==> src/rtl/wb_commit_stage_if.sv <==
// Retiring-instruction bundle between the MEM stage (master) and the
// write-back commit stage (slave); ready/valid handshake plus payload.
interface wb_commit_stage_if #(
    parameter int XLEN   = 64,
    parameter int REG_AW = 5
);
    logic              in_valid;
    logic              in_ready;
    logic [XLEN-1:0]   alu_res;
    logic [XLEN-1:0]   pc;
    logic [XLEN-1:0]   imm;
    logic [REG_AW-1:0] rd;
    logic              reg_wen;
    logic [1:0]        wb_sel;
    logic [2:0]        ld_funct3;

    modport master (
        output in_valid, alu_res, pc, imm, rd, reg_wen, wb_sel, ld_funct3,
        input  in_ready
    );

    modport slave (
        input  in_valid, alu_res, pc, imm, rd, reg_wen, wb_sel, ld_funct3,
        output in_ready
    );
endinterface

==> src/rtl/wb_commit_stage.sv <==
// Write-back commit stage: selects ALU/load/PC+4/imm, extracts load lanes and
// issues a one-cycle register-file write. Optional load watchdog: WB_LOAD_TIMEOUT_EN.
module wb_commit_stage #(
    parameter int XLEN   = 64,
    parameter int REG_AW = 5
`ifdef WB_LOAD_TIMEOUT_EN
    , parameter int LD_TIMEOUT = 16
`endif
) (
    input  logic              clk,
    input  logic              rst,
    wb_commit_stage_if.slave  mem,
    input  logic [XLEN-1:0]   mem_rdata,
    input  logic              mem_rvalid,
    input  logic              flush,
    output logic              rf_we,
    output logic [REG_AW-1:0] rf_waddr,
    output logic [XLEN-1:0]   rf_wdata,
    output logic              busy
`ifdef WB_LOAD_TIMEOUT_EN
    , output logic            ld_timeout
`endif
);

    typedef enum logic [1:0] {
        IDLE     = 2'd0,
        WAIT_MEM = 2'd1,
        COMMIT   = 2'd2
    } state_t;

    localparam logic [1:0] SEL_ALU  = 2'b00;
    localparam logic [1:0] SEL_LOAD = 2'b01;
    localparam logic [1:0] SEL_PC4  = 2'b10;
    localparam logic [1:0] SEL_IMM  = 2'b11;

    state_t            state, state_nxt;
    logic              accept, load_done, ld_expire;
    logic              commit_we;
    logic [REG_AW-1:0] cap_rd;
    logic              cap_wen;
    logic [2:0]        cap_off, cap_funct3;
    logic [XLEN-1:0]   direct_data;

    // Lane select truncates misaligned offsets to the access size.
    function automatic logic [63:0] load_extract(input logic [63:0] d,
                                                 input logic [2:0]  o,
                                                 input logic [2:0]  f3);
        logic [7:0]  b;
        logic [15:0] h;
        logic [31:0] w;
        b = d[{o, 3'b000} +: 8];
        h = d[{o[2:1], 4'b0000} +: 16];
        w = d[{o[2], 5'b00000} +: 32];
        case (f3)
            3'b000:  return {{56{b[7]}}, b};
            3'b100:  return {56'd0, b};
            3'b001:  return {{48{h[15]}}, h};
            3'b101:  return {48'd0, h};
            3'b010:  return {{32{w[31]}}, w};
            3'b110:  return {32'd0, w};
            3'b011:  return d;
            default: return 64'd0;
        endcase
    endfunction

    always_ff @(posedge clk or posedge rst) begin
        if (rst) state <= IDLE;
        else     state <= state_nxt;
    end

`ifdef WB_LOAD_TIMEOUT_EN
    logic [7:0] ld_cnt;
`endif

    // NOTE: every signal written here gets a default first, so no path leaves one unassigned and no latch is inferred.
    always_comb begin
        state_nxt = state;
        accept    = 1'b0;
        load_done = 1'b0;
        ld_expire = 1'b0;
        case (state)
            IDLE: begin
                if (mem.in_valid && !flush) begin
                    accept    = 1'b1;
                    state_nxt = (mem.wb_sel == SEL_LOAD) ? WAIT_MEM : COMMIT;
                end
            end
            WAIT_MEM: begin
                if (flush) begin
                    state_nxt = IDLE;
                end else if (mem_rvalid) begin
                    load_done = 1'b1;
                    state_nxt = COMMIT;
                end
`ifdef WB_LOAD_TIMEOUT_EN
                else if (ld_cnt == 8'(LD_TIMEOUT - 1)) begin
                    ld_expire = 1'b1;
                    state_nxt = COMMIT;
                end
`endif
            end
            COMMIT:  state_nxt = IDLE;
            default: state_nxt = IDLE;
        endcase
    end

    always_comb begin
        direct_data = mem.alu_res;
        case (mem.wb_sel)
            SEL_PC4: direct_data = mem.pc + XLEN'(4);
            SEL_IMM: direct_data = mem.imm;
            default: direct_data = mem.alu_res;
        endcase
    end

    assign mem.in_ready = (state == IDLE);
    assign busy         = (state != IDLE);
    // Address/data are registered on COMMIT entry; flush can still veto the
    // enable during the COMMIT cycle itself, hence the late gating.
    assign rf_we        = (state == COMMIT) && commit_we && !flush;

    // NOTE: sequential state uses non-blocking assignments so every register samples pre-edge values.
    always_ff @(posedge clk or posedge rst) begin
        if (rst) begin
            commit_we  <= 1'b0;
            rf_waddr   <= '0;
            rf_wdata   <= '0;
            cap_rd     <= '0;
            cap_wen    <= 1'b0;
            cap_off    <= '0;
            cap_funct3 <= '0;
        end else begin
            if (accept) begin
                cap_rd     <= mem.rd;
                cap_wen    <= mem.reg_wen;
                cap_off    <= mem.alu_res[2:0];
                cap_funct3 <= mem.ld_funct3;
                if (mem.wb_sel != SEL_LOAD) begin
                    rf_waddr  <= mem.rd;
                    rf_wdata  <= direct_data;
                    commit_we <= mem.reg_wen && (mem.rd != '0);
                end
            end
            if (load_done || ld_expire) begin
                rf_waddr  <= cap_rd;
                rf_wdata  <= load_done ? load_extract(mem_rdata, cap_off, cap_funct3) : '0;
                commit_we <= cap_wen && (cap_rd != '0);
            end
        end
    end

`ifdef WB_LOAD_TIMEOUT_EN
    always_ff @(posedge clk or posedge rst) begin
        if (rst) begin
            ld_cnt     <= '0;
            ld_timeout <= 1'b0;
        end else begin
            ld_timeout <= ld_expire;
            if (accept)
                ld_cnt <= '0;
            else if (state == WAIT_MEM && !mem_rvalid)
                ld_cnt <= ld_cnt + 8'd1;
        end
    end
`endif

endmodule

==> src/flat_wrapper.sv <==
// flat-port wrapper written by rule: the top's interface ports become plain ports
module wb_commit_stage_flat 
#(
    parameter int XLEN   = 64,
    parameter int REG_AW = 5

)
  (clk, rst, mem_rdata, mem_rvalid, flush, rf_we, rf_waddr, rf_wdata, busy, mem_in_valid, mem_alu_res, mem_pc, mem_imm, mem_rd, mem_reg_wen, mem_wb_sel, mem_ld_funct3, mem_in_ready);
  wb_commit_stage_if #(.XLEN(XLEN), .REG_AW(REG_AW)) mem_i ();
  input  logic clk;
  input  logic rst;
  input  logic [XLEN-1:0] mem_rdata;
  input  logic mem_rvalid;
  input  logic flush;
  output logic rf_we;
  output logic [REG_AW-1:0] rf_waddr;
  output logic [XLEN-1:0] rf_wdata;
  output logic busy;
  input wire logic [$bits(mem_i.in_valid)-1:0] mem_in_valid;
  input wire logic [$bits(mem_i.alu_res)-1:0] mem_alu_res;
  input wire logic [$bits(mem_i.pc)-1:0] mem_pc;
  input wire logic [$bits(mem_i.imm)-1:0] mem_imm;
  input wire logic [$bits(mem_i.rd)-1:0] mem_rd;
  input wire logic [$bits(mem_i.reg_wen)-1:0] mem_reg_wen;
  input wire logic [$bits(mem_i.wb_sel)-1:0] mem_wb_sel;
  input wire logic [$bits(mem_i.ld_funct3)-1:0] mem_ld_funct3;
  output wire logic [$bits(mem_i.in_ready)-1:0] mem_in_ready;
  assign mem_i.in_valid = mem_in_valid;
  assign mem_i.alu_res = mem_alu_res;
  assign mem_i.pc = mem_pc;
  assign mem_i.imm = mem_imm;
  assign mem_i.rd = mem_rd;
  assign mem_i.reg_wen = mem_reg_wen;
  assign mem_i.wb_sel = mem_wb_sel;
  assign mem_i.ld_funct3 = mem_ld_funct3;
  assign mem_in_ready = mem_i.in_ready;
  wb_commit_stage #(.XLEN(XLEN), .REG_AW(REG_AW)) u_core (.clk(clk), .rst(rst), .mem(mem_i), .mem_rdata(mem_rdata), .mem_rvalid(mem_rvalid), .flush(flush), .rf_we(rf_we), .rf_waddr(rf_waddr), .rf_wdata(rf_wdata), .busy(busy));
endmodule
==> config.mk <==
export PLATFORM = ihp-sg13g2
export DESIGN_NAME = wb_commit_stage_flat
export DESIGN_NICKNAME = d
export VERILOG_FILES = /design/src/rtl/wb_commit_stage_if.sv /design/src/rtl/wb_commit_stage.sv /design/src/flat_wrapper.sv
export SDC_FILE = /design/constraint.sdc
export NUM_CORES = 1
export LEC_CHECK = 0
export BUFFER_PORTS_ARGS = -buffer_cell sg13g2_buf_4
export CAP_MARGIN = 20
export CORE_ASPECT_RATIO = 1.25
export CORE_MARGIN = 20
export CORE_UTILIZATION = 55
export CTS_BUF_LIST = sg13g2_buf_8
export DETAILED_ROUTE_END_ITERATION = 8
export PLACE_DENSITY = 0.95
export SYNTH_ARGS = -nofsm -noshare
export SYNTH_HDL_FRONTEND = slang
export SYNTH_SLANG_ARGS = --single-unit
==> constraint.sdc <==
create_clock -name clk -period 3.56 [get_ports clk]
set_input_delay 0.712 -clock clk [delete_from_list [all_inputs] [get_ports clk]]
set_output_delay 0.712 -clock clk [all_outputs]
set_load 0.02 [all_outputs]
Word level (Yosys, flattened, before mapping). Index checks and enable logic that the tools add are counted. W data, S select, Z words.

Word-level logic and storage cells: 62. Bits in registers: 84. Input bits: 272. Output and inout port bits: 72.

Equality and inequality tests: 14. Mux-type cells: 21. Shift operators: 3. Reductions and logical operators: 15. Add/subtract/negate cells: 1.

Operators with widths (count): $pmux W64 S7 (1); $mux W64 (3); $pmux W64 S2 (1); $add A64 B3 Y64 const B (1); $shiftx A64 B7 Y16 (1); $shiftx A64 B7 Y32 (1); $shiftx A64 B7 Y8 (1); $mux W5 (3); $reduce_bool A5 Y1 (2); $eq A3 B3 Y1 const B (3); $mux W1 (8); $mux W2 (4); $eq A2 B2 Y1 const B (3); $eq A3 B2 Y1 const B (2); $reduce_bool A2 Y1 (3); $logic_and A1 B1 Y1 (5); $eq A2 B1 Y1 const B (2); $ne A2 B1 Y1 const B (2); $pmux W2 S2 (1); $reduce_and A2 Y1 (2); $eq A3 B1 Y1 const B (1); $logic_not A3 Y1 (1); $ne A3 B3 Y1 const B (1); $logic_not A2 Y1 (1); $logic_not A1 Y1 (1).

Depth between registers and ports, before layout. Gate-level depths: netlist of run 1.

Word-level depth: 6. Depth in mapped cells: 12. Gate-level depth less buffers: 8.

Worst setup path before layout of run 1. OpenSTA, ideal clock, no wires.

Kind: input -> register. Start point: input mem_pc[5]. End point: register u_core.rf_wdata[58]. Slack: 1.587 ns. Stages on the path: 8. Arrival: 1.835 ns. Buffers on the path: 2. Cells stage by stage: nand4_1 -> buf_4 -> nor4_2 -> nand4_1 -> buf_4 -> nor2_1 -> mux2_1 -> a221oi_1.

Longest elaborated chain between the ends: 5.

Ends and longest elaborated chain: start, declared (line flat_wrapper.sv:21) `input wire logic [$bits(mem_i.pc)-1:0] mem_pc;`; $add A64 B3 Y64 (line wb_commit_stage.sv:110) `SEL_PC4: direct_data = mem.pc + XLEN'(4);`; $pmux W64 S2 (line wb_commit_stage.sv:109) `case (mem.wb_sel)`; $mux W64 (line wb_commit_stage.sv:138) `if (mem.wb_sel != SEL_LOAD) begin`; $mux W64 (line wb_commit_stage.sv:133) `if (accept) begin`; $mux W64 (line wb_commit_stage.sv:144) `if (load_done || ld_expire) begin`; end signal, assigned (line wb_commit_stage.sv:140) `rf_wdata <= direct_data;`; end signal, assigned (line wb_commit_stage.sv:146) `rf_wdata <= load_done ? load_extract(mem_rdata, cap_off, cap_funct3) : '0;`; end, declared (line wb_commit_stage.sv:18) `output logic [XLEN-1:0] rf_wdata,`.

No other way between the ends. The select of a mux whose other input is x is not followed. A chain may end at the register's enable or synchronous reset.

Worst setup path after layout of run 1.
Start point: input mem_pc[13]. End point: register u_core.rf_wdata[58].

The elaborated chain is that of the path after synthesis.

==> flow_metrics.env, run 1 <==
export IMPL_status="finished with violations"
export IMPL_failed_checks="max-fanout violations"
export IMPL_yosys_area_top_type="dfrbpq_1"
export IMPL_cts_tree="done"
export IMPL_arrival_ns=2.62
export IMPL_hold_ws_ns=0.309
export IMPL_finalHoldViolations=0
export IMPL_clockPowerShare_pct=18.4
export IMPL_ff_latch_area_mm2=0.00412
export IMPL_min_from="u_core.rf_waddr[2]"
export IMPL_grt_pass1_vias=9313
export IMPL_hold_end="u_core.rf_waddr[2]"
export IMPL_drv_slew=0
export IMPL_grt_util_metal2_pct=42.9
export IMPL_globalRoute_busiestLayer="Metal2"
export IMPL_dr_pass1_iters=6
export IMPL_end_kind="register"
export IMPL_metal3_usage_pct=26.4
export IMPL_dpl_hpwl_um=43800
export IMPL_syn_nets=1262
export IMPL_internal_power_uw=2470
export IMPL_die_height_um=214
export IMPL_syn2layout_area_growth_pct=40.6
export IMPL_path_max_fanout=8
export IMPL_clkSlewWorstSetupHoldPaths_ns=0.03
export IMPL_ioPinCount=344
export IMPL_irDropWorstVdd_uv=4740
export IMPL_viasPerCell=7.29
export IMPL_power_frac_seq_pct=47.9
export IMPL_clock_latency_ns=0.24
export IMPL_antenna_found_initial=0
export IMPL_drtAntennaViolNets=0
export IMPL_cts_resized=0
export IMPL_cts_sinks=84
export IMPL_tns_ns=0
export IMPL_metal4_usage_pct=2.15
export IMPL_path_cells="buf_4 -> nand4_1 -> nor4_2 -> nand4_1 -> nor2_1 -> mux2_1 -> a221oi_1"
export IMPL_gp_congestion=0.635
export IMPL_cts_buffer_depth=2
export IMPL_drv_fanout=1
export IMPL_cts_setup_buffers=0
export IMPL_first_iter_violations=1212
export IMPL_dieArea_mm2=0.0385
export IMPL_die_w_um=179
export IMPL_place_ws_ns=0.802
export IMPL_fin_nets=1637
export IMPL_slew_headroom_pct=77.1
export IMPL_netlist_area_mm2=0.0134
export IMPL_grt_use_total_pct=17.4
export IMPL_drc=0
export IMPL_syn_avg_cell_area_um2=13.5
export IMPL_grt_max_degree=17
export IMPL_swShare_pct=28.2
export IMPL_wire_per_inst_um=37.3
export IMPL_min_path_type="register to register"
export IMPL_crit_slowest_cell="nand4_1"
export IMPL_setup_worst_path_start_class="input port"
export IMPL_synth_area_top_cells="dfrbpq_1 31%, a221oi_1 8.1%, a21oi_1 6.0%, o21ai_1 5.6%, a22oi_1 5.5%"
export IMPL_power_density_mw_per_mm2=183
export IMPL_syn_inst=990
export IMPL_fin_crit_ns=2.53
export IMPL_critPathKind="input port to register"
export IMPL_drive_gt1_share_pct=26.6
export IMPL_ys_ff_latch=84
export IMPL_fillers=970
export IMPL_port_buffers=343
export IMPL_start_util_pct=56.5
export IMPL_max_freq_mhz=395
export IMPL_p_sw_uw=969
export IMPL_htree_num_levels=4
export IMPL_seq_area_frac_synth_pct=30.8
export IMPL_cp_startpoint="mem_pc[13]"
export IMPL_cellLeakagePower_uw=0.470
export IMPL_taps=0
export IMPL_rsz0062_at_grt="false"
export IMPL_cpPeakStageDelay_ns=0.60
export IMPL_cts_made_buffers=17
export IMPL_setup_violations=0
export IMPL_grt_overflow_total=0
export IMPL_grt_pass1_wl_um=72200
export IMPL_multiInputGateArea_mm2=0.00814
export IMPL_postPlaceCellArea_mm2=0.0183
export IMPL_comb_power_share_pct=33.6
export IMPL_r2r_start="u_core.cap_off[2]"
export IMPL_wl_um=51300
export IMPL_fin_crit_sh_pct=71.1
export IMPL_rrSetupSlack_ns=1.36
export IMPL_drv_cap=0
export IMPL_vias=10029
export IMPL_reg2regPathDepth=9
export IMPL_clock_skew_ns=0.00700
export IMPL_yosysUniqueCellTypes=31
export IMPL_cpMostUsedCell="nand4_1"
export IMPL_r2r_end="u_core.rf_wdata[62]"
export IMPL_cts_root_buf="buf_8"
export IMPL_n_antenna_cell=0
export IMPL_synth_warnings=1
export IMPL_yosys_area_top_type_share_pct=30.8
export IMPL_core_area_mm2=0.0237
export IMPL_rows=45
export IMPL_hold_path_cell_count=2
export IMPL_worstPathRequired_ns=3.65
export IMPL_ctsHoldBuffers=0
export IMPL_design_area_mm2=0.0188
export IMPL_worstMarginPinSlew_ns=0.575
export IMPL_fin_ws_ns=1.03
-- sequential cells by signal, indices dropped and copies added (netlist names) --
| name | cells |
|---|---|
| u_core.commit_we | 1 |
| u_core.cap_funct3 | 3 |
| u_core.cap_wen | 1 |
| u_core.state | 2 |
| u_core.rf_waddr | 5 |
| u_core.cap_off | 3 |
| u_core.cap_rd | 5 |
| u_core.rf_wdata | 64 |
-- cell usage after synthesis --
cell / n
buf_4: 4
and3_1: 10
nor4_2: 6
nor2b_1: 11
nand3b_1: 1
a21o_1: 10
xor2_1: 12
dfrbpq_1: 84
xnor2_1: 24
a221oi_1: 75
inv_1: 60
mux2_1: 30
nor4_1: 15
nand4_1: 20
nor2_1: 82
and2_1: 20
and4_1: 10
nor3_1: 38
a22oi_1: 68
a21oi_1: 88
nand2_1: 83
o21ai_1: 82
or3_1: 5
buf_1: 74
buf_2: 11
or2_1: 7
or4_1: 5
buf_8: 4
nand3_1: 26
nand2b_1: 15
mux4_1: 10
-- power by group through the flow --
stage               combinational (uW)  sequential (uW)  clock (uW)
floorplan                          461             1720           0
global placement                  1110             1640           0
detailed placement                1130             1650           0
CTS                               1140             1640         631
global route                      1220             1660         661
finish                            1160             1650         634
-- layout make-up --
| type | instances | area share (%) |
|---|---|---|
| inverter | 60 | 1.74 |
| timing repair buffer | 449 | 30.6 |
| clock inverter | 12 | 0.348 |
| multi-input combinational | 753 | 43.3 |
| clock buffer | 17 | 2.13 |
| sequential | 84 | 21.9 |
-- cell families after synthesis --
logic type / count (synthesis) / share of synthesized area (%)
AOI/OAI and AO/OA: 323 / 26.2
xor gates and xnor gates: 36 / 3.91
buffers and inverters: 153 / 8.35
DFF: 84 / 30.8
muxes: 40 / 6.92
and+or+nand+nor: 354 / 23.9
-- worst max-delay path, delay by kind of cell --
family          cells  cell delay [ns]
simple gates        4             1.50
mux                 1             0.20
compound gates      1             0.13
buf+inv             1             0.07
-- worst max path at each step --
| stage | end |
|---|---|
| after global routing | u_core.rf_wdata[58] |
| after CTS | u_core.rf_wdata[58] |
| after floorplan | u_core.cap_funct3[0] |
| after global placement | u_core.rf_wdata[58] |
| after detailed placement | u_core.rf_wdata[58] |
| final | u_core.rf_wdata[58] |
-- layer usage --
metal | routed length, um | vias to the layer above
Metal4 | 6150 | 34
Metal1 | - | 4490
Metal2 | 22900 | 4678
Metal3 | 22000 | 827
Metal5 | 212 | -
-- metrics by stage --
stage | power, uW | instances | utilization, %
floorplan | 2180 | 990 | -
global placement | 2750 | 1346 | 77.4
detailed placement | 2780 | 1346 | 77.4
CTS | 3410 | 1375 | 79.4
global route | 3540 | 1375 | 79.4
finish | 3440 | 1375 | 79.4
-- placed cells by master (no fill, tap or decap), drive strengths merged --
master and instances:
nand2b 15, or3 5, a22oi 68, buf 466, nand3 26, dfrbpq 84
and4 10, a21oi 88, a21o 10, a221oi 75, nand4 20, inv 72
nor4 21, nor2b 11, o21ai 82, or2 7, and2 20, nand3b 1
nand2 83, nor3 38, xnor2 24, xor2 12, nor2 82, and3 10
mux4 10, mux2 30, or4 5
No activity file was read; power rests on OpenSTA's default activity.
==> run 2: changes to the inputs <==
--- a/config.mk
+++ b/config.mk
@@ -5,14 +5,15 @@
 export SDC_FILE = /design/constraint.sdc
 export NUM_CORES = 1
 export LEC_CHECK = 0
+export ABC_AREA = 1
 export BUFFER_PORTS_ARGS = -buffer_cell sg13g2_buf_4
 export CAP_MARGIN = 20
 export CORE_ASPECT_RATIO = 1.25
 export CORE_MARGIN = 20
-export CORE_UTILIZATION = 55
+export CORE_UTILIZATION = 47
 export CTS_BUF_LIST = sg13g2_buf_8
 export DETAILED_ROUTE_END_ITERATION = 8
-export PLACE_DENSITY = 0.95
+export PLACE_DENSITY = 0.89
 export SYNTH_ARGS = -nofsm -noshare
 export SYNTH_HDL_FRONTEND = slang
 export SYNTH_SLANG_ARGS = --single-unit
==> constraint.sdc (replaced) <==
create_clock -name clk -period 2.09 [get_ports clk]
set_input_delay 0.418 -clock clk [delete_from_list [all_inputs] [get_ports clk]]
set_output_delay 0.418 -clock clk [all_outputs]
set_load 0.02 [all_outputs]
==> run 2 against run 1 <==
- register-to-register slack worse by 1.3 ns
- the flow finishes with violations (max-fanout violations, negative setup slack)
- sequential share of layout area fell by 1.3 points
- via count grew 7.9%
- critical endpoint is now u_core.rf_wdata[50]
- clock power increased by 72%
- sequential cell count unchanged
- count of clock-buffer cells in the layout did not move
- global-route usage decreased by 1.0 points
- critical path type unchanged
- die area up 12%
- hold slack worse by 0.020 ns
- highest routed layer unchanged
- cell count grew 20%
- power up 68%
==> flow_metrics.env, run 2 <==
export IMPL_syn2layout_area_growth_pct=51.7
export IMPL_vias=10819
export IMPL_synth_most_common_cell="nand2_1"
export IMPL_syn_inst=1131
export IMPL_die_w_um=190
export IMPL_yosys_area_top_type_share_pct=31.3
export IMPL_antenna_found_initial=0
export IMPL_ff_latch_area_mm2=0.00412
export IMPL_cpPeakStageDelay_ns=0.23
export IMPL_syn_nets=1403
export IMPL_gp_congestion=0.639
export IMPL_yosys_area_top_type="dfrbpq_1"
export IMPL_cts_root_buf="buf_8"
export IMPL_top_register="u_core.rf_wdata"
export IMPL_fin_crit_sh_pct=135
export IMPL_arrival_ns=2.93
export IMPL_cellLeakagePower_uw=0.608
export IMPL_drive_gt1_share_pct=28.3
export IMPL_viasPerCell=6.57
export IMPL_synthSimpleGateAreaFrac_pct=33.9
export IMPL_setup_violations=41
export IMPL_synth_xor_xnor_area_share_pct=0.552
export IMPL_wl_um=53700
export IMPL_wire_per_inst_um=32.6
export IMPL_drtAntennaViolNets=0
export IMPL_synth_area_top_cells="dfrbpq_1 31%, nand2_1 12%, o21ai_1 8.8%, nand3_1 7.0%, inv_1 6.7%"
export IMPL_critPathTopFamily="simple AND/OR/NAND/NOR gates"
export IMPL_final_cell_mix="344 x buf_4, 205 x nand2_1, 168 x inv_1, 166 x buf_1, 127 x o21ai_1"
export IMPL_place_ws_ns=-0.671
export IMPL_port_buffers=343
export IMPL_power_density_mw_per_mm2=289
export IMPL_taps=0
export IMPL_finalHoldViolations=0
export IMPL_ioPinCount=344
export IMPL_fin_ws_ns=-0.728
export IMPL_htree_num_levels=4
export IMPL_die_height_um=227
export IMPL_crit_slowest_cell="nand4_1"
export IMPL_grt_pass1_wl_um=77800
export IMPL_clkSlewWorstSetupHoldPaths_ns=0.03
export IMPL_seq_area_frac_synth_pct=31.3
export IMPL_status="finished with violations"
export IMPL_synth_warnings=1
export IMPL_dr_pass1_iters=5
export IMPL_ys_ff_latch=84
export IMPL_core_area_mm2=0.0271
export IMPL_grt_pass1_vias=10358
export IMPL_cts_sinks=84
export IMPL_netlist_area_mm2=0.0132
export IMPL_start_util_pct=48.6
export IMPL_largest_registers="u_core.rf_wdata (64), u_core.cap_rd (5), u_core.rf_waddr (5)"
export IMPL_failed_checks="max-fanout violations, negative setup slack"
export IMPL_setup_worst_path_start_class="input port"
export IMPL_synth_ff_type="dfrbpq_1"
export IMPL_syn_avg_cell_area_um2=11.6
export IMPL_fin_nets=1908
export IMPL_grt_use_total_pct=16.3
export IMPL_fillers=1290
export IMPL_multiInputGateArea_mm2=0.00775
export IMPL_drc=0
export IMPL_n_antenna_cell=0
export IMPL_first_iter_violations=1008
export IMPL_grt_max_degree=17
export IMPL_fin_crit_ns=2.82
export IMPL_yosys_top_cells_count="216 x nand2_1, 162 x inv_1, 127 x o21ai_1"
export IMPL_rows=48
export IMPL_critPathKind="input port to register"
export IMPL_worstMarginPinSlew_ns=0.384
export IMPL_synth_mux_area_share_pct=0.827
export IMPL_utilization_pct=73.7
export IMPL_path_max_fanout=2
export IMPL_irDropWorstVdd_uv=5940
export IMPL_min_path_type="register to register"
export IMPL_mostFrequentLayoutCell="buf_4"
export IMPL_drv_slew=0
export IMPL_max_freq_mhz=355
export IMPL_path_cells="buf_16 -> nand2_2 -> nor3_2 -> nand4_1 -> nor3_2 -> buf_2 -> buf_1 -> nand3_1 -> nor3_2 -> nand3_1 -> nor4_2 -> nand3_1 -> buf_1 -> nor3_2 -> and2_1 -> nand3_1 -> buf_2 -> buf_2 -> xnor2_1 -> nand2_1 -> nand4_1 -> nand3_1 -> o21ai_1"
export IMPL_largest_reg_flops=64
export IMPL_rsz0062_at_grt="true"
export IMPL_clock_skew_ns=0.00895
export IMPL_ctsHoldBuffers=0
export IMPL_dpl_hpwl_um=44800
export IMPL_dieArea_mm2=0.0431
export IMPL_end_kind="register"
export IMPL_path_buf_inv=6
export IMPL_worstPathRequired_ns=2.20
export IMPL_cts_tree="done"
export IMPL_cpMostUsedCell="nand3_1"
export IMPL_yosysUniqueCellTypes=31
export IMPL_drv_fanout=1
export IMPL_drv_cap=0
export IMPL_synth_compound_area_share_pct=22.1
export IMPL_cts_made_buffers=17
export IMPL_slew_headroom_pct=84.7
export IMPL_synth_comb_area_leader="simple AND/OR/NAND/NOR gates"
export IMPL_cts_buffer_depth=2
export IMPL_grt_overflow_total=0
export IMPL_clock_latency_ns=0.24
## run 2: cells by family (layout without fill, tap and decap cells)
group / count (synthesis) / after routing
AND/OR/NAND/NOR: 527 / 527
AO/OA/AOI/OAI: 279 / 279
buffers and inverters: 230 / 745
flip-flops: 84 / 84
multiplexers: 6 / 6
XOR/XNOR: 5 / 5
## run 2: worst paths after layout
check                                 endpoint           startpoint  cells after the start  slack, ns
setup reg to reg           u_core.rf_wdata[57]    u_core.cap_off[2]                     15       0.06
hold reg to reg            u_core.rf_wdata[23]  u_core.rf_wdata[23]                      2       0.29
max in group asynchronous  u_core.rf_wdata[45]                  rst                      4       1.03
hold / removal             u_core.rf_wdata[23]  u_core.rf_wdata[23]                      2       0.29
min in group asynchronous      u_core.state[0]                  rst                      2       0.50
setup / recovery           u_core.rf_wdata[50]            mem_pc[2]                     23      -0.73
## run 2: what timing repair did
item / 4_1_cts / 5_1_grt
setup buffers: 63 / 22
resized for setup: 31 / 38
endpoints found under the setup margin: 32 / 50
pin swaps: 11 / 34
cloned: 0 / 0
endpoints found under the hold margin: 0 / 0
## run 2: cell type report
| class | instances | share of cell area, % |
|---|---|---|
| multi-input cells | 817 | 38.8 |
| inverters | 165 | 4.64 |
| flip-flops and latches | 84 | 20.6 |
| repair buffers | 551 | 33.6 |
| clock inverters | 12 | 0.327 |
| clock buffers | 17 | 2.01 |
## run 2: per-stage QoR
stage | power (uW) | instance area, um^2 | hold slack, ns | setup TNS [ns] | std cells
after floorplan | 3620 | 13200 | 0.286 | -11.83 | 1131
after global placement | 4590 | 19000 | 0.282 | -14.85 | 1585
after CTS | 5740 | 20000 | 0.294 | -10.42 | 1669
final | 5770 | 20000 | 0.289 | -19.27 | 1646
after global routing | 6000 | 20000 | 0.306 | -22.80 | 1646
after detailed placement | 4640 | 19000 | 0.284 | -18.95 | 1585
## run 2: routing by layer
metal,vias up,wire length (um),GRT usage [%],part of all wire [%]
Metal1,4934,-,-,-
Metal5,-,82,0,0.15
Metal2,4988,23900,41.2,45
Metal3,872,22200,23.5,41
Metal4,25,7430,3.21,14
## run 2: tightest hold or removal path: cells and delay by family, from the launching register on
family | cells | cell delay, ns
flip-flops | 1 | 0.18
AO/OA/AOI/OAI | 1 | 0.04
AND/OR/NAND/NOR | 1 | 0.04
## run 2: report_power, final
part,internal (uW),switching (uW)
clock network,610,482
registers,2640,155
logic,867,1020
total,4120,1650
